The PDK used here is IHP SG13G2 with a modified .lib file: the timing, capacitance and power values were changed, while the .lef, .gds and wire RC files are unchanged. All results below are for the modified .lib, and differ from what the original PDK gives.

[src/rtl/l1_dcache_wb.sv]
// Direct-mapped, write-back, write-allocate L1 data cache: 32-bit core port in front of a 128-bit line memory.
// A miss writes back a dirty victim, refills the line, then replays the access through LOOKUP as a hit.
module l1_dcache_wb #(
  parameter int NUM_LINES = 16
) (
  input  logic         clk_i,
  input  logic         rst_ni,
  input  logic         core_req,
  output logic         core_gnt,
  input  logic         core_we,
  input  logic [31:0]  core_addr,
  input  logic [31:0]  core_wdata,
  input  logic [3:0]   core_be,
  output logic         core_rvalid,
  output logic [31:0]  core_rdata,
  output logic         mem_req,
  input  logic         mem_gnt,
  output logic         mem_we,
  output logic [31:0]  mem_addr,
  output logic [127:0] mem_wdata,
  output logic [15:0]  mem_wstrb,
  input  logic [127:0] mem_rdata,
  input  logic         mem_rvalid
);
  localparam int IDX_W = $clog2(NUM_LINES);
  localparam int TAG_W = 28 - IDX_W;

  typedef enum logic [2:0] {
    S_IDLE, S_LOOKUP, S_WB_REQ, S_WB_DONE, S_FILL_REQ, S_FILL_WAIT
  } state_e;

  state_e               state_q, state_d;
  logic                 issued_q, issued_d;
  logic                 req_we_q;
  logic [31:2]          req_addr_q;
  logic [31:0]          req_wdata_q;
  logic [3:0]           req_be_q;
  logic [31:0]          rdata_q;
  logic [NUM_LINES-1:0] valid_q, dirty_q;
  logic [127:0]         data_q [NUM_LINES];
  logic [TAG_W-1:0]     tag_q  [NUM_LINES];

  logic [IDX_W-1:0] req_idx;
  logic [TAG_W-1:0] req_tag;
  logic [1:0]       req_word;
  logic [127:0]     cur_line, merged_line;
  logic [31:0]      cur_word;
  logic             hit, store_hit, fill, wb_done;
  logic             unused_addr_bits;

  assign req_idx          = req_addr_q[4 +: IDX_W];
  assign req_tag          = req_addr_q[31 -: TAG_W];
  assign req_word         = req_addr_q[3:2];
  assign cur_line         = data_q[req_idx];
  assign cur_word         = cur_line[{req_word, 5'd0} +: 32];
  assign hit              = valid_q[req_idx] && (tag_q[req_idx] == req_tag);
  assign unused_addr_bits = ^core_addr[1:0];

  // NOTE: every always_comb output gets a default first, so no path can leave it unassigned and infer a latch.
  always_comb begin
    merged_line = cur_line;
    for (int b = 0; b < 4; b++) begin
      if (req_be_q[b]) merged_line[{req_word, 5'd0} + 7'(b * 8) +: 8] = req_wdata_q[b*8 +: 8];
    end
  end

  always_comb begin
    state_d     = state_q;
    issued_d    = issued_q;
    core_gnt    = 1'b0;
    core_rvalid = 1'b0;
    core_rdata  = rdata_q;
    mem_req     = 1'b0;
    mem_we      = 1'b0;
    mem_addr    = '0;
    mem_wdata   = '0;
    mem_wstrb   = '0;
    store_hit   = 1'b0;
    fill        = 1'b0;
    wb_done     = 1'b0;
    unique case (state_q)
      S_IDLE: begin
        core_gnt = core_req;
        if (core_req) state_d = S_LOOKUP;
      end
      S_LOOKUP: begin
        issued_d = 1'b0;
        if (hit) begin
          core_rvalid = 1'b1;
          core_rdata  = req_we_q ? 32'h0 : cur_word;
          store_hit   = req_we_q;
          state_d     = S_IDLE;
        end else if (dirty_q[req_idx]) begin
          state_d = S_WB_REQ;
        end else begin
          state_d = S_FILL_REQ;
        end
      end
      S_WB_REQ: begin
        // A request is only raised once the grant of the previous one has drained.
        mem_req   = issued_q || !mem_gnt;
        mem_we    = 1'b1;
        mem_addr  = {tag_q[req_idx], req_idx, 4'h0};
        mem_wdata = cur_line;
        mem_wstrb = 16'hFFFF;
        if (issued_q && mem_gnt) begin
          issued_d = 1'b0;
          state_d  = S_WB_DONE;
        end else begin
          issued_d = mem_req;
        end
      end
      S_WB_DONE: begin
        wb_done = 1'b1;
        state_d = S_FILL_REQ;
      end
      S_FILL_REQ: begin
        mem_req  = issued_q || !mem_gnt;
        mem_addr = {req_tag, req_idx, 4'h0};
        if (issued_q && mem_gnt) begin
          issued_d = 1'b0;
          state_d  = S_FILL_WAIT;
        end else begin
          issued_d = mem_req;
        end
      end
      S_FILL_WAIT: begin
        if (mem_rvalid) begin
          fill    = 1'b1;
          state_d = S_LOOKUP;
        end
      end
      default: state_d = S_IDLE;
    endcase
  end

  // NOTE: state registers use non-blocking assignments so every flop samples pre-edge values.
  always_ff @(posedge clk_i or posedge rst_ni) begin
    if (rst_ni) begin
      state_q     <= S_IDLE;
      issued_q    <= 1'b0;
      req_we_q    <= 1'b0;
      req_addr_q  <= '0;
      req_wdata_q <= '0;
      req_be_q    <= '0;
      rdata_q     <= '0;
      valid_q     <= '0;
      dirty_q     <= '0;
    end else begin
      state_q  <= state_d;
      issued_q <= issued_d;
      if (core_gnt) begin
        req_we_q    <= core_we;
        req_addr_q  <= core_addr[31:2];
        req_wdata_q <= core_wdata;
        req_be_q    <= core_be;
      end
      if (core_rvalid) rdata_q <= core_rdata;
      if (fill) begin
        valid_q[req_idx] <= 1'b1;
        dirty_q[req_idx] <= 1'b0;
      end
      if (store_hit) dirty_q[req_idx] <= 1'b1;
      if (wb_done)   dirty_q[req_idx] <= 1'b0;
    end
  end

  // NOTE: line data and tags are not reset; the cleared valid bits make their contents irrelevant.
  always_ff @(posedge clk_i) begin
    if (fill) begin
      data_q[req_idx] <= mem_rdata;
      tag_q[req_idx]  <= req_tag;
    end else if (store_hit) begin
      data_q[req_idx] <= merged_line;
    end
  end
endmodule

[config.mk]
export PLATFORM = ihp-sg13g2
export DESIGN_NAME = l1_dcache_wb
export DESIGN_NICKNAME = d
export VERILOG_FILES = /design/src/rtl/l1_dcache_wb.sv
export SDC_FILE = /design/constraint.sdc
export NUM_CORES = 2
export LEC_CHECK = 0
export BUFFER_PORTS_ARGS = -buffer_cell sg13g2_buf_4
export CELL_PAD_IN_SITES_DETAIL_PLACEMENT = 0
export CELL_PAD_IN_SITES_GLOBAL_PLACEMENT = 1
export CORE_MARGIN = 17
export CORE_UTILIZATION = 45
export DETAILED_ROUTE_END_ITERATION = 10
export LIB_FILES = /design/modified/sg13g2_stdcell_typ_1p20V_25C.lib
export PLACE_DENSITY = 0.73
export SETUP_SLACK_MARGIN = 0.4
export SKIP_CTS_REPAIR_TIMING = 1
export SLEW_MARGIN = 20
export SYNTH_ARGS = -nofsm -noshare
export SYNTH_HDL_FRONTEND = slang
export SYNTH_SLANG_ARGS = --single-unit
export TNS_END_PERCENT = 1
[constraint.sdc]
create_clock -name clk_i -period 2.39 [get_ports clk_i]
set_clock_uncertainty 0.15 [all_clocks]
set_input_delay 0 -clock clk_i [delete_from_list [all_inputs] [get_ports clk_i]]
set_output_delay 0 -clock clk_i [all_outputs]
set_load 0.005 [all_outputs]
[ihp-sg13g2_excerpts/config.mk]
# Some lines of ihp-sg13g2/config.mk
# The design's config.mk overrides what is set with ?=.
export DONT_USE_CELLS += \
sg13g2_lgcp_1 \
sg13g2_sighold \
sg13g2_slgcp_1 \
sg13g2_dfrbp_2
export IO_PLACER_V ?= Metal2
export IO_PLACER_H ?= Metal3
export CORE_MARGIN ?= 17.5
export PLACE_DENSITY ?= 0.65
export MIN_ROUTING_LAYER    ?= Metal2
export MAX_ROUTING_LAYER    ?= Metal5
[ihp-sg13g2_excerpts/tech.lef]
# Some lines of ihp-sg13g2/lef/sg13g2_tech.lef
LAYER Metal2
  TYPE ROUTING ;
  DIRECTION VERTICAL ;
  PITCH 0.48 ;
  WIDTH 0.20 ;
END Metal2
LAYER Metal3
  TYPE ROUTING ;
  DIRECTION HORIZONTAL ;
  PITCH 0.42 ;
  WIDTH 0.20 ;
END Metal3
LAYER Metal4
  TYPE ROUTING ;
  DIRECTION VERTICAL ;
  PITCH 0.48 ;
  WIDTH 0.20 ;
END Metal4
LAYER Metal5
  TYPE ROUTING ;
  DIRECTION HORIZONTAL ;
  PITCH 0.42 ;
  WIDTH 0.20 ;
END Metal5
# Some lines of ihp-sg13g2/lef/sg13g2_stdcell.lef
SITE CoreSite
  CLASS CORE ;
  SIZE 0.48 BY 3.78 ;
END CoreSite
[ihp-sg13g2_excerpts/setRC.tcl]
# Some lines of ihp-sg13g2/setRC.tcl
# Resistance in kohm and capacitance in pF, per um of wire. Final timing uses extracted values instead.
set_layer_rc -layer Metal2 -resistance 2.53519E-03 -capacitance 1.69121E-04
set_layer_rc -layer Metal3 -resistance 1.54329E-03 -capacitance 1.82832E-04
set_layer_rc -layer Metal4 -resistance 6.31424E-04 -capacitance 1.66454E-04
set_layer_rc -layer Metal5 -resistance 6.84051E-04 -capacitance 8.57431E-05
set_wire_rc -signal -resistance 2.07259E-03 -capacitance 1.73072E-04
set_wire_rc -clock -resistance 2.48603E-03 -capacitance 1.44812E-04
[ihp-sg13g2_excerpts/modified/cells.lib]
/* Modified .lib (not the original IHP SG13G2 values) */
/* Excerpt of the modified library that the flow read. Cells: for some kinds of gate, the type with
   the most instances after synthesis. It also covers part of the worst setup path after layout.
   Some of that path's arcs have their delay table, with only the index points near the path's slews
   and loads. Of an arc's conditions, only those that set its delay on the path are kept. The other
   tables are samples, cut to their first index points. Other cells, attributes and tables are
   omitted. */
/* /design/modified/sg13g2_stdcell_typ_1p20V_25C.lib (modified) */
library (sg13g2_stdcell_typ_1p20V_25C) {
  delay_model : table_lookup;
  capacitive_load_unit (1,pf);
  leakage_power_unit : "1pW";
  time_unit : "1ns";
  voltage_unit : "1V";
  nom_voltage : 1.2;
  power_lut_template (POWER_7x7ds1) {
    variable_1 : input_transition_time;
    variable_2 : total_output_net_capacitance;
  }
  lu_table_template (TIMING_DELAY_7x7ds1) {
    variable_1 : input_net_transition;
    variable_2 : total_output_net_capacitance;
  }
  power_lut_template (passive_POWER_7x1ds1) {
    variable_1 : input_transition_time;
  }
  cell (sg13g2_a22oi_1) {
    area : 10.8486;
    cell_leakage_power : 112.481;
    pin (Y) {
      direction : "output";
      function : "!((A1*A2)+(B1*B2))";
      timing () {
        related_pin : "A1";
        timing_sense : negative_unate;
        timing_type : combinational;
        cell_rise (TIMING_DELAY_7x7ds1) {
          index_1 ("0.0186, 0.0966");
          index_2 ("0.001, 0.0234, 0.039");
          values ( \
            "0.0497493, 0.170706, 0.253682", \
            "0.0754658, 0.201348, 0.284666" \
          );
        }
      }
    }
    pin (A1) {
      direction : "input";
      capacitance : 0.00316568;
    }
    pin (A2) {
      direction : "input";
      capacitance : 0.0031576;
    }
    pin (B1) {
      direction : "input";
      capacitance : 0.00309863;
    }
    pin (B2) {
      direction : "input";
      capacitance : 0.0030757;
    }
  }
  cell (sg13g2_and2_1) {
    area : 9.072;
    cell_leakage_power : 110.088;
    pin (X) {
      direction : "output";
      function : "(A*B)";
      timing () {
        related_pin : "A";
        timing_sense : positive_unate;
        timing_type : combinational;
        cell_rise (TIMING_DELAY_7x7ds1) {
          index_1 ("0.0186, 0.0966");
          index_2 ("0.001, 0.0234");
          values ( \
            "0.0576788, 0.117521", \
            "0.0856839, 0.146373" \
          );
        }
      }
    }
    pin (A) {
      direction : "input";
      capacitance : 0.00236458;
    }
    pin (B) {
      direction : "input";
      capacitance : 0.00235859;
    }
  }
  cell (sg13g2_buf_1) {
    area : 7.2576;
    cell_leakage_power : 98.1821;
    pin (X) {
      direction : "output";
      function : "A";
    }
    pin (A) {
      direction : "input";
      capacitance : 0.00205968;
    }
  }
  cell (sg13g2_buf_2) {
    area : 9.072;
    pin (X) {
      direction : "output";
      function : "A";
      timing () {
        related_pin : "A";
        timing_sense : positive_unate;
        timing_type : combinational;
        cell_fall (TIMING_DELAY_7x7ds1) {
          index_1 ("0.0186, 0.0966, 0.174");
          index_2 ("0.001, 0.0468");
          values ( \
            "0.0744782, 0.149533", \
            "0.118741, 0.195382", \
            "0.147842, 0.226807" \
          );
        }
      }
    }
    pin (A) {
      direction : "input";
      capacitance : 0.00238353;
    }
  }
  cell (sg13g2_buf_4) {
    area : 14.5152;
    pin (X) {
      direction : "output";
      function : "A";
      timing () {
        related_pin : "A";
        timing_sense : positive_unate;
        timing_type : combinational;
        cell_rise (TIMING_DELAY_7x7ds1) {
          index_1 ("0.0186, 0.0966, 0.174");
          index_2 ("0.001, 0.0936");
          values ( \
            "0.0864525, 0.178696", \
            "0.137326, 0.231012", \
            "0.173324, 0.270027" \
          );
        }
      }
    }
    pin (A) {
      direction : "input";
      capacitance : 0.00336896;
    }
  }
  cell (sg13g2_dfrbpq_1) {
    area : 48.9888;
    cell_leakage_power : 393.097;
    pin (Q) {
      direction : "output";
      function : "IQ";
    }
    pin (CLK) {
      direction : "input";
      capacitance : 0.00271429;
      internal_power () {
        rise_power (passive_POWER_7x1ds1) {
          index_1 ("0.0186, 0.0966, 0.174");
          values ( \
            "0.0107154, 0.0103407, 0.0103663" \
          );
        }
      }
    }
    pin (D) {
      direction : "input";
      capacitance : 0.00139123;
    }
    pin (RESET_B) {
      direction : "input";
      capacitance : 0.00498493;
    }
    ff (IQ,IQN) {
      clear : "RESET_B'";
      clocked_on : "CLK";
      next_state : "D";
    }
  }
  cell (sg13g2_dfrbpq_2) {
    area : 50.8032;
    pin (Q) {
      direction : "output";
      function : "IQ";
      timing () {
        related_pin : "CLK";
        timing_sense : non_unate;
        timing_type : rising_edge;
        cell_rise (TIMING_DELAY_7x7ds1) {
          index_1 ("0.0186, 0.0966");
          index_2 ("0.0468, 0.078");
          values ( \
            "0.282309, 0.333709", \
            "0.326606, 0.377967" \
          );
        }
      }
    }
    pin (CLK) {
      direction : "input";
      capacitance : 0.00272348;
    }
    pin (D) {
      direction : "input";
      capacitance : 0.00139481;
    }
    pin (RESET_B) {
      direction : "input";
      capacitance : 0.00502811;
    }
    ff (IQ,IQN) {
      clear : "RESET_B'";
      clocked_on : "CLK";
      next_state : "D";
    }
  }
  cell (sg13g2_inv_1) {
    area : 5.4432;
    cell_leakage_power : 67.4134;
    pin (Y) {
      direction : "output";
      function : "!(A)";
      timing () {
        related_pin : "A";
        timing_sense : negative_unate;
        timing_type : combinational;
        cell_rise (TIMING_DELAY_7x7ds1) {
          index_1 ("0.0186, 0.0966, 0.174");
          index_2 ("0.001, 0.0234, 0.039");
          values ( \
            "0.0172743, 0.0713134, 0.107635", \
            "0.0334601, 0.106998, 0.144767", \
            "0.0415458, 0.135265, 0.177439" \
          );
        }
      }
    }
    pin (A) {
      direction : "input";
      capacitance : 0.00235131;
    }
  }
  cell (sg13g2_mux2_1) {
    area : 18.144;
    pin (X) {
      direction : "output";
      function : "(!S*A0)+(S*A1)";
      timing () {
        related_pin : "A1";
        timing_sense : positive_unate;
        timing_type : combinational;
        cell_fall (TIMING_DELAY_7x7ds1) {
          index_1 ("0.0186, 0.0966, 0.174");
          index_2 ("0.001, 0.0234");
          values ( \
            "0.089234, 0.158027", \
            "0.118381, 0.188082", \
            "0.140483, 0.212139" \
          );
        }
      }
    }
    pin (A0) {
      direction : "input";
      capacitance : 0.00308641;
    }
    pin (A1) {
      direction : "input";
      capacitance : 0.00320192;
    }
    pin (S) {
      direction : "input";
      capacitance : 0.00560584;
    }
  }
  cell (sg13g2_mux4_1) {
    area : 38.1024;
    cell_leakage_power : 483.574;
    pin (X) {
      direction : "output";
      function : "(A0*(!S0*!S1))+(A1*(S0*!S1))+(A2*(!S0*S1))+(A3*(S0*S1))";
      internal_power () {
        related_pin : "S1";
        rise_power (POWER_7x7ds1) {
          index_1 ("0.0186, 0.0966, 0.174");
          index_2 ("0.001, 0.0234");
          values ( \
            "0.0075852, 0.00789038", \
            "0.00788447, 0.00825412", \
            "0.00816186, 0.00844144" \
          );
        }
      }
    }
    pin (A0) {
      direction : "input";
      capacitance : 0.00308846;
    }
    pin (A1) {
      direction : "input";
      capacitance : 0.00306331;
    }
    pin (A2) {
      direction : "input";
      capacitance : 0.00308697;
    }
    pin (A3) {
      direction : "input";
      capacitance : 0.00315552;
    }
    pin (S0) {
      direction : "input";
      capacitance : 0.00915615;
    }
    pin (S1) {
      direction : "input";
      capacitance : 0.00557004;
    }
  }
  cell (sg13g2_nand2_1) {
    area : 7.2576;
    cell_leakage_power : 66.6214;
    pin (Y) {
      direction : "output";
      function : "!(A*B)";
    }
    pin (A) {
      direction : "input";
      capacitance : 0.00225103;
    }
    pin (B) {
      direction : "input";
      capacitance : 0.00232293;
    }
  }
  cell (sg13g2_nand3_1) {
    area : 9.072;
    pin (Y) {
      direction : "output";
      function : "!(A*B*C)";
      timing () {
        related_pin : "B";
        timing_sense : negative_unate;
        timing_type : combinational;
        cell_fall (TIMING_DELAY_7x7ds1) {
          index_1 ("0.0186, 0.0966, 0.174");
          index_2 ("0.001, 0.0234");
          values ( \
            "0.0437181, 0.154687", \
            "0.0650267, 0.182913", \
            "0.0790783, 0.208781" \
          );
        }
      }
    }
    pin (A) {
      direction : "input";
      capacitance : 0.00224622;
    }
    pin (B) {
      direction : "input";
      capacitance : 0.0023474;
    }
    pin (C) {
      direction : "input";
      capacitance : 0.00232375;
    }
  }
  cell (sg13g2_nor2_2) {
    area : 10.8864;
    pin (Y) {
      direction : "output";
      function : "!(A+B)";
      timing () {
        related_pin : "A";
        timing_sense : negative_unate;
        timing_type : combinational;
        cell_rise (TIMING_DELAY_7x7ds1) {
          index_1 ("0.0186, 0.0966");
          index_2 ("0.001, 0.0234");
          values ( \
            "0.0413643, 0.111513", \
            "0.0658645, 0.143743" \
          );
        }
      }
    }
    pin (A) {
      direction : "input";
      capacitance : 0.00470069;
    }
    pin (B) {
      direction : "input";
      capacitance : 0.0045395;
    }
  }
  cell (sg13g2_nor4_1) {
    area : 10.8864;
    cell_leakage_power : 68.8356;
    pin (Y) {
      direction : "output";
      function : "!(A+B+C+D)";
    }
    pin (A) {
      direction : "input";
      capacitance : 0.00241927;
    }
    pin (B) {
      direction : "input";
      capacitance : 0.00243243;
    }
    pin (C) {
      direction : "input";
      capacitance : 0.00240759;
    }
    pin (D) {
      direction : "input";
      capacitance : 0.0022944;
    }
  }
  cell (sg13g2_o21ai_1) {
    area : 9.072;
    cell_leakage_power : 94.98;
    pin (Y) {
      direction : "output";
      function : "!((A1+A2)*B1)";
      timing () {
        related_pin : "A1";
        timing_sense : negative_unate;
        timing_type : combinational;
        cell_rise (TIMING_DELAY_7x7ds1) {
          index_1 ("0.0186, 0.0966, 0.174");
          index_2 ("0.001, 0.0234");
          values ( \
            "0.0955833, 0.319787", \
            "0.136348, 0.366126", \
            "0.162854, 0.405784" \
          );
        }
      }
      internal_power () {
        related_pin : "B1";
        rise_power (POWER_7x7ds1) {
          index_1 ("0.0186, 0.0966, 0.174");
          index_2 ("0.001, 0.0234, 0.039");
          values ( \
            "0.00208863, 0.002722, 0.0027126", \
            "0.00189948, 0.00243091, 0.00247898", \
            "0.00208235, 0.00225251, 0.00242068" \
          );
        }
      }
    }
    pin (A1) {
      direction : "input";
      capacitance : 0.00289953;
    }
    pin (A2) {
      direction : "input";
      capacitance : 0.00287292;
    }
    pin (B1) {
      direction : "input";
      capacitance : 0.00276028;
    }
  }
  cell (sg13g2_or4_1) {
    area : 14.5152;
    cell_leakage_power : 162.583;
    pin (X) {
      direction : "output";
      function : "(A+B+C+D)";
      timing () {
        related_pin : "A";
        timing_sense : positive_unate;
        timing_type : combinational;
        cell_rise (TIMING_DELAY_7x7ds1) {
          index_1 ("0.0186, 0.0966");
          index_2 ("0.001, 0.0234, 0.039");
          values ( \
            "0.0655235, 0.133075, 0.175935", \
            "0.107311, 0.174714, 0.217588" \
          );
        }
      }
    }
    pin (A) {
      direction : "input";
      capacitance : 0.00191501;
    }
    pin (B) {
      direction : "input";
      capacitance : 0.00184789;
    }
    pin (C) {
      direction : "input";
      capacitance : 0.00182365;
    }
    pin (D) {
      direction : "input";
      capacitance : 0.00176289;
    }
  }
  cell (sg13g2_tiehi) {
    area : 7.2576;
    cell_leakage_power : 44.1302;
    pin (L_HI) {
      direction : "output";
      function : "1";
    }
  }
  cell (sg13g2_xnor2_1) {
    area : 14.5152;
    cell_leakage_power : 255.145;
    pin (Y) {
      direction : "output";
      function : "!(A^B)";
    }
    pin (A) {
      direction : "input";
      capacitance : 0.00612775;
    }
    pin (B) {
      direction : "input";
      capacitance : 0.00554626;
    }
  }
  cell (sg13g2_xor2_1) {
    area : 14.5152;
    pin (X) {
      direction : "output";
      function : "(A^B)";
      timing () {
        related_pin : "B";
        timing_sense : positive_unate;
        timing_type : combinational;
        when : "!A";
        cell_fall (TIMING_DELAY_7x7ds1) {
          index_1 ("0.0186, 0.0966, 0.174");
          index_2 ("0.001, 0.0234");
          values ( \
            "0.0922995, 0.161739", \
            "0.127883, 0.198969", \
            "0.152114, 0.224988" \
          );
        }
      }
    }
    pin (A) {
      direction : "input";
      capacitance : 0.00626234;
    }
    pin (B) {
      direction : "input";
      capacitance : 0.00559781;
    }
  }
}
# results with the modified .lib
==> Word level (Yosys, flattened, before mapping) <==
Memories as Yosys holds them, arrays and structs flattened.
Cells that the tools add are included.
{ "op_classes": {"add_sub_neg": 7, "order_cmp": 2, "eq_ne": 10, "n_shift": 9, "n_mux": 48, "bitwise_logic": 6, "n_reduce_logical": 9} }
{ "ops": {"columns": ["op", "count"], "rows": [
  ["$mux W128", 6],
  ["$bwmux W128", 4],
  ["$shift A8 B9 Y128 const A", 4],
  ["$shiftx A8 B9 Y128", 4],
  ["$shiftx A128 B8 Y32", 1],
  ["$mux W32", 3],
  ["$mux W16", 4],
  ["$pmux W32 S2", 1],
  ["$neg A7 Y9", 4],
  ["$and A16 B16 Y16", 2],
  ["$or A16 B16 Y16", 2],
  ["$eq A24 B24 Y1", 1],
  ["$mux W1", 19],
  ["$mux W3", 6],
  ["$pmux W3 S6", 1],
  ["$not A16 Y16", 1],
  ["$add A7 B5 Y7 const B", 2],
  ["$bmux W1 S4", 2],
  ["$ne A2 B2 Y1 const B", 4],
  ["$add A7 B4 Y7 const B", 1],
  ["$eq A3 B2 Y1 const B", 2],
  ["$eq A3 B3 Y1 const B", 2],
  ["$lt A4 B5 Y1 const B", 1],
  ["$demux W1 S4", 1],
  ["11 further kinds", 13]
]} }
{ "word_totals": {"reg_bits": 135, "ram_bits": 2432, "input_bits": 202, "out_inout_bits": 212, "word_cells": 102, "n_memories": 2} }
{ "mem_list": {"columns": ["memory", "words", "width", "rd", "rd_ports_with_merged_regs", "write_ports", "line_no", "source"], "rows": [
  ["data_q", 16, 128, 1, 0, 1, "40", "logic [127:0] data_q [NUM_LINES];"],
  ["tag_q", 16, 24, 1, 0, 1, "41", "logic [TAG_W-1:0] tag_q [NUM_LINES];"]
]} }

==> Depth between registers and ports, before layout <==
{ "logic_depth": {"ltp_word": 11, "mapped_depth": 18, "mapped_depth_nobuf": 9} }

==> Least setup slack after synthesis <==
Ideal clock, no wire load.
{ "synth_path": {"path_kind": "reg2reg", "start": "register req_addr_q[5] (netlist name)", "end": "memory data_q[10][10]", "setup_ns": 0.149, "t_arrival_ns": 2.303, "t_required_ns": 2.091, "path_slack_ns": -0.211, "stages_incl_launch_ff": 18, "path_buffers": 8, "period_less_slack_ns": 2.601, "path_cell_list": "dfrbpq_1 buf_16 buf_16 buf_16 mux2_1 mux4_1 mux2_1 xor2_1 or4_1 nor4_2 buf_4 buf_8 nand2_1 o21ai_1 buf_4 buf_16 buf_16 o21ai_1"} }
{ "synth_between": {"elab_chain_cells": 10, "word_cells_on_any_way": 21, "cone_classes": "1 x eq/ne; 16 x mux; 1 x bitwise; 1 x reduce/logical; 2 x memory"} }
{ "synth_rtl": {"columns": ["element", "line_no", "source"], "rows": [
  ["from (decl)", "35", "logic [31:2] req_addr_q;"],
  ["from (signal assigned)", "154", "req_addr_q <= core_addr[31:2];"],
  ["branches (longest 10 deep; another with $mem_v2 Z16 W24)", null, null],
  ["to (decl)", "40", null]
]} }
Parallel ways; which one is timed is not known. The select of a mux whose other input is x is not followed.

==> Worst setup path after layout <==
{ "layout_path": {"start": "register req_addr_q[7] (netlist name)", "end": "output port core_rdata[21]"} }
{ "layout_between": {"elab_chain_cells": 5, "word_cells_on_any_way": 10, "cone_classes": "1 x eq/ne; 1 x shift; 5 x mux; 1 x reduce/logical; 2 x memory"} }
{ "layout_rtl": {"columns": ["element", "line_no", "source"], "rows": [
  ["$mem_v2 Z16 W128 (tied with other cells)", null, null],
  ["$shiftx A128 B8 Y32 (tied with other cells)", "55", "assign cur_word = cur_line[{req_word, 5'd0} +: 32];"],
  ["$mux W32 or $logic_and A1 B1 Y1 (tied branches)", "90, 56", null],
  ["$mux W32 (*)", "88", "if (hit) begin"],
  ["$mux W32 (*)", "81", "unique case (state_q)"],
  ["to (decl)", "15", "output logic [31:0] core_rdata,"]
]} }
Mark *: on every way between the ends. The rest lies on a longest branch, timed or not. The select of a mux whose other input is x is not followed.

==> Cells and area after synthesis, for the excerpt's cell types <==
{ "synth_cell_usage": {"columns": ["cell_type", "count", "total_area_um2"], "rows": [
  ["dfrbpq_1", 2567, 125754.2],
  ["o21ai_1", 2135, 19368.7],
  ["inv_1", 1278, 6956.4],
  ["a22oi_1", 1270, 13777.7],
  ["nor4_1", 1236, 13455.6],
  ["and2_1", 1099, 9970.1],
  ["buf_1", 1099, 7976.1],
  ["nand2_1", 923, 6698.8],
  ["nand3_1", 845, 7665.8],
  ["mux4_1", 767, 29224.5],
  ["buf_2", 603, 5470.4],
  ["mux2_1", 587, 10650.5],
  ["buf_4", 460, 6677.0],
  ["or4_1", 187, 2714.3],
  ["xnor2_1", 10, 145.2],
  ["xor2_1", 7, 101.6],
  ["nor2_2", 1, 10.9],
  ["tiehi", 1, 7.3],
  ["types not in the excerpt (20)", 1515, 23875.7],
  ["all cells", 16590, 290500.9]
]} }

==> Cell delays on the worst setup path of the routed design <==
Loads are pin plus wire capacitance. Wire resistance can move a delay away from a plain table lookup.
{ "layout_path_start": {"path_kind": "reg2out", "launch_clock_arrival_ns": 0.6276} }
{ "layout_path_arcs": {"columns": ["cell_type", "arc", "edges", "wire_delay_in_ns", "in_slew_ns", "load_cap_pF", "arc_delay_ns"], "rows": [
  ["dfrbpq_2", "CLK->Q", "rise->rise", 0.0000, 0.0308, 0.0468, 0.2888],
  ["buf_16", "A->X", "rise->rise", 0.0004, 0.1206, 0.0617, 0.1381],
  ["buf_2", "A->X", "rise->rise", 0.0010, 0.0401, 0.0164, 0.1096],
  ["mux4_1", "S0->X", "rise->fall", 0.0003, 0.0537, 0.0057, 0.2111],
  ["mux2_1", "A1->X", "fall->fall", 0.0001, 0.0416, 0.0097, 0.1246],
  ["mux2_1", "A1->X", "fall->fall", 0.0001, 0.0488, 0.0133, 0.1385],
  ["xor2_1", "B->X", "fall->fall", 0.0001, 0.0592, 0.0153, 0.1555],
  ["buf_4", "A->X", "fall->fall", 0.0004, 0.1250, 0.0237, 0.1523],
  ["nor4_2", "B->Y", "fall->rise", 0.0011, 0.0431, 0.0098, 0.1759],
  ["buf_2", "A->X", "rise->rise", 0.0001, 0.1585, 0.0080, 0.1511],
  ["nand4_1", "D->Y", "rise->fall", 0.0001, 0.0412, 0.0086, 0.1243],
  ["buf_8", "A->X", "fall->fall", 0.0000, 0.1048, 0.0914, 0.1610],
  ["nor2_2", "A->Y", "fall->rise", 0.0088, 0.0654, 0.0133, 0.0971],
  ["buf_8", "A->X", "rise->rise", 0.0001, 0.0812, 0.0668, 0.1355],
  ["nand3_1", "B->Y", "rise->fall", 0.0040, 0.0578, 0.0210, 0.1561],
  ["buf_8", "A->X", "fall->fall", 0.0005, 0.1574, 0.0763, 0.1780],
  ["buf_16", "A->X", "fall->fall", 0.0017, 0.0578, 0.0826, 0.1167],
  ["buf_2", "A->X", "fall->fall", 0.0010, 0.0384, 0.0137, 0.1066],
  ["mux2_1", "S->X", "fall->rise", 0.0001, 0.0409, 0.0093, 0.1387],
  ["buf_4", "A->X", "rise->rise", 0.0001, 0.0503, 0.0146, 0.1207]
]} }
{ "layout_path_end": {"t_arrival_ns": 3.6281, "t_required_ns": 2.2400, "path_slack_ns": -1.3881} }

# results with the modified .lib
==> out/qor.csv <==
stage,metric,value,unit
synth,cell type with the largest total area after synthesis,dfrbpq_1,
floorplan,die area,0.701,mm2
synth,syn_area_per_cell,17.5,um2
sta,Least-Margin Pin Slew,650,ps
critical_path,Critical Path RT,2240,ps
status,status,"complete, but fails checks",
drt,Initial DRC Count,19300,
drt,routed wl Metal3,524,mm
clock_network,clock root cell,buf_16,
floorplan,CORE AREA,0.644,mm2
sta,pins over their fanout limit,6,
drt,first-pass detailed-route iteration total,5,
critical_path,Crit. End Element,primary output,
floorplan,Starting Density,0.451,
grt,pin count of the biggest net entering global routing,17,
drt,Routed Antenna Nets,0,
sta,Final setup viols,2514,
clock_network,Clock transition at path regs,30,ps
grt,Overall Global Routing Usage,0.202,
placed_design,IO buf count,407,
drt,vias after detailed routing,166000,
power,VDD IR max,21.2,mV
placed_design,DP Area,0.355,mm2
clock_network,htree depth,6,
layout,fin area,0.382,mm2
synth,yosys warns,1,
placed_design,GPL Wtd Cong,0.593,
floorplan,number of core rows,212,
critical_path,crit-path max FO,7,
grt,initial antenna violation count,36,
clock_network,Clock Latency Late Sink,650,ps
synth,Yosys cell types,38,
status,failing checks,"fanout limit, setup timing",
grt,first-pass GRT wire length,1530,mm
power,Power Dens Cells,495,mW/mm2
placed_design,pre-CTS WS,-1600,ps
synth,#FFs+latches synth,2567,
clock_network,CTS tree,done,
synth,share of the synthesized area in the top cell type,0.433,
sta,Max Slew Vio Count,0,
clock_network,Clock Path Buffers,4,
power,Pleak,15.5,uW
sta,fin crit share,1.58,
synth,Synth top cells by count,"dfrbpq_1, o21ai_1, inv_1",
drt,Metal4 wire len,143,mm
synth,Area contributors post-synth,"dfrbpq_1, mux4_1, o21ai_1",
sta,Worst Slack Setup Final,-1390,ps
synth,"Primary FF master, synth",dfrbpq_1,
job,max-cap viol count,0,
synth,sequential share of the synthesized area,0.433,
grt,vias in the first global route,152000,
synth,Post-Syn Instances,16600,
sta,Fin Setup TNS,-2200030,ps
floorplan,I/O pins,414,
grt,total gr overflow,0,
synth,Syn Std Cell Area,0.291,mm2
drt,DRC Markers,0,
sta,RSZ-0062 raised after global routing,true,
hold_path,hold crit path type,in2reg,
sta,Worst Hold Slack,174,ps
drt,Wirelength per Cell,50.8,um
layout,share of cells above drive strength 1,0.162,
critical_path,Critical Path Source Type,flip-flop,
sta,Final min period,3780,ps
layout,fin cells,22800,
layout,# fillers,32800,
critical_path,Critical Path AT,3630,ps
sta,Final Hold Fails,0,
placed_design,Inst Count DP,22000,
drt,DRT Metal2 WL,464,mm
layout,Layout Nets,23000,
clock_network,clock tree sinks,2567,
layout,Area growth syn-to-layout,31.5,%
floorplan,die height,838,um
placed_design,post-DP HPWL,908,mm
floorplan,Tapcell Cnt,0,
floorplan,Die W,838,um
critical_path,Setup Crit Path Kind,reg2out,
clock_network,Num CTS Buffers,390,
sta,slew margin rel.,0.741,
drt,Top Metal Used,Metal5,
drt,WL final,1160,mm
drt,Vias/cell,7.29,
synth,top-count cell post-synth,dfrbpq_1,
sta,Max Freq,0.265,GHz
## placed cells by master (no fill, tap or decap), types with 4 or more instances in the layout
cell and n:
a21o_1 89, a21oi_1 144, a221oi_1 8, a22oi_1 1270, and2_1 1098, and3_1 4, and4_1 5, antennanp 21
buf_1 2296, buf_16 775, buf_2 776, buf_4 1054, buf_8 1070, dfrbpq_1 2564, dlygate4sd3_1 412, inv_1 1278
mux2_1 586, mux4_1 767, nand2_1 923, nand2b_1 54, nand3_1 845, nand3b_1 6, nand4_1 644, nor2_1 55
nor2b_1 46, nor3_1 6, nor4_1 1235, o21ai_1 2135, or2_1 24, or4_1 187, tiehi 2432, tielo 4
xnor2_1 10, xor2_1 7
## kinds of logic after synthesis
group	share of synthesized area
and+or+nand+nor	0.170
buffers and inverters	0.136
AOI/OAI and AO/OA	0.123
DFF	0.433
muxes	0.137
xor gates and xnor gates	0.000849
other	0.0000500
## critical path, cell delays in order (launching register included)
cell	delay (ps)
dfrbpq_2	290
buf_16	140
buf_2	110
mux4_1	210
mux2_1	120
mux2_1	140
xor2_1	160
buf_4	150
nor4_2	180
buf_2	150
nand4_1	120
buf_8	160
nor2_2	100
buf_8	140
nand3_1	160
buf_8	180
buf_16	120
buf_2	110
mux2_1	140
buf_4	120
## flip-flops by register name (all words and copies together) (netlist names)
register     cells
req_be_q         4
valid_q         16
req_addr_q      30
rdata_q         32
dirty_q         16
tag_q          384
issued_q         1
data_q        2048
state_q          3
req_we_q         1
req_wdata_q     32
## metrics by stage
| stage | util | total power, uW |
|---|---|---|
| 2_1_floorplan | - | 117000 |
| 3_3_place_gp | 0.551 | 151000 |
| 3_5_place_dp | 0.551 | 152000 |
| 4_1_cts | 0.580 | 185000 |
| 5_1_grt | 0.593 | 194000 |
| 6_report | 0.594 | 189000 |
## power breakdown
part / switching (uW) / internal, uW
Combinational: 44000 / 36600
Sequential: 4490 / 70000
Clock: 14000 / 20200
## area by class of cell
type | instances | area (um2) | share of cell area
tie | 2436 | 17700 | 0.0463
multi-input combinational | 10200 | 125000 | 0.328
timing repair buffer | 5977 | 87700 | 0.230
inverter | 1279 | 6960 | 0.0182
antenna | 21 | 114 | 0.000299
clock buffer | 406 | 18400 | 0.0481
sequential | 2567 | 126000 | 0.329
## worst paths after layout
check	start	to	slack (ps)	depth (start not counted)
min in group asynchronous	rst_ni	req_addr_q[16]$_DFFE_PP0P_	510	4
min	mem_rdata[55]	data_q[0][55]$_DFFE_PP_	170	5
min reg2reg	req_wdata_q[12]$_DFFE_PP0P_	req_wdata_q[12]$_DFFE_PP0P_	200	1
max reg2reg	req_addr_q[7]$_DFFE_PP0P_	data_q[2][19]$_DFFE_PP_	-1270	18
max	req_addr_q[7]$_DFFE_PP0P_	core_rdata[21]	-1390	19
max in group asynchronous	rst_ni	rdata_q[25]$_DFFE_PP0P_	1020	5
## layer usage
metal | global-route usage | up-vias
Metal3 | 0.336 | 12900
Metal2 | 0.425 | 79400
Metal4 | 0.0411 | 1098
Metal1 | - | 73000
Metal5 | 0.0145 | -
Note: power is estimated with default switching activity, not from simulation.
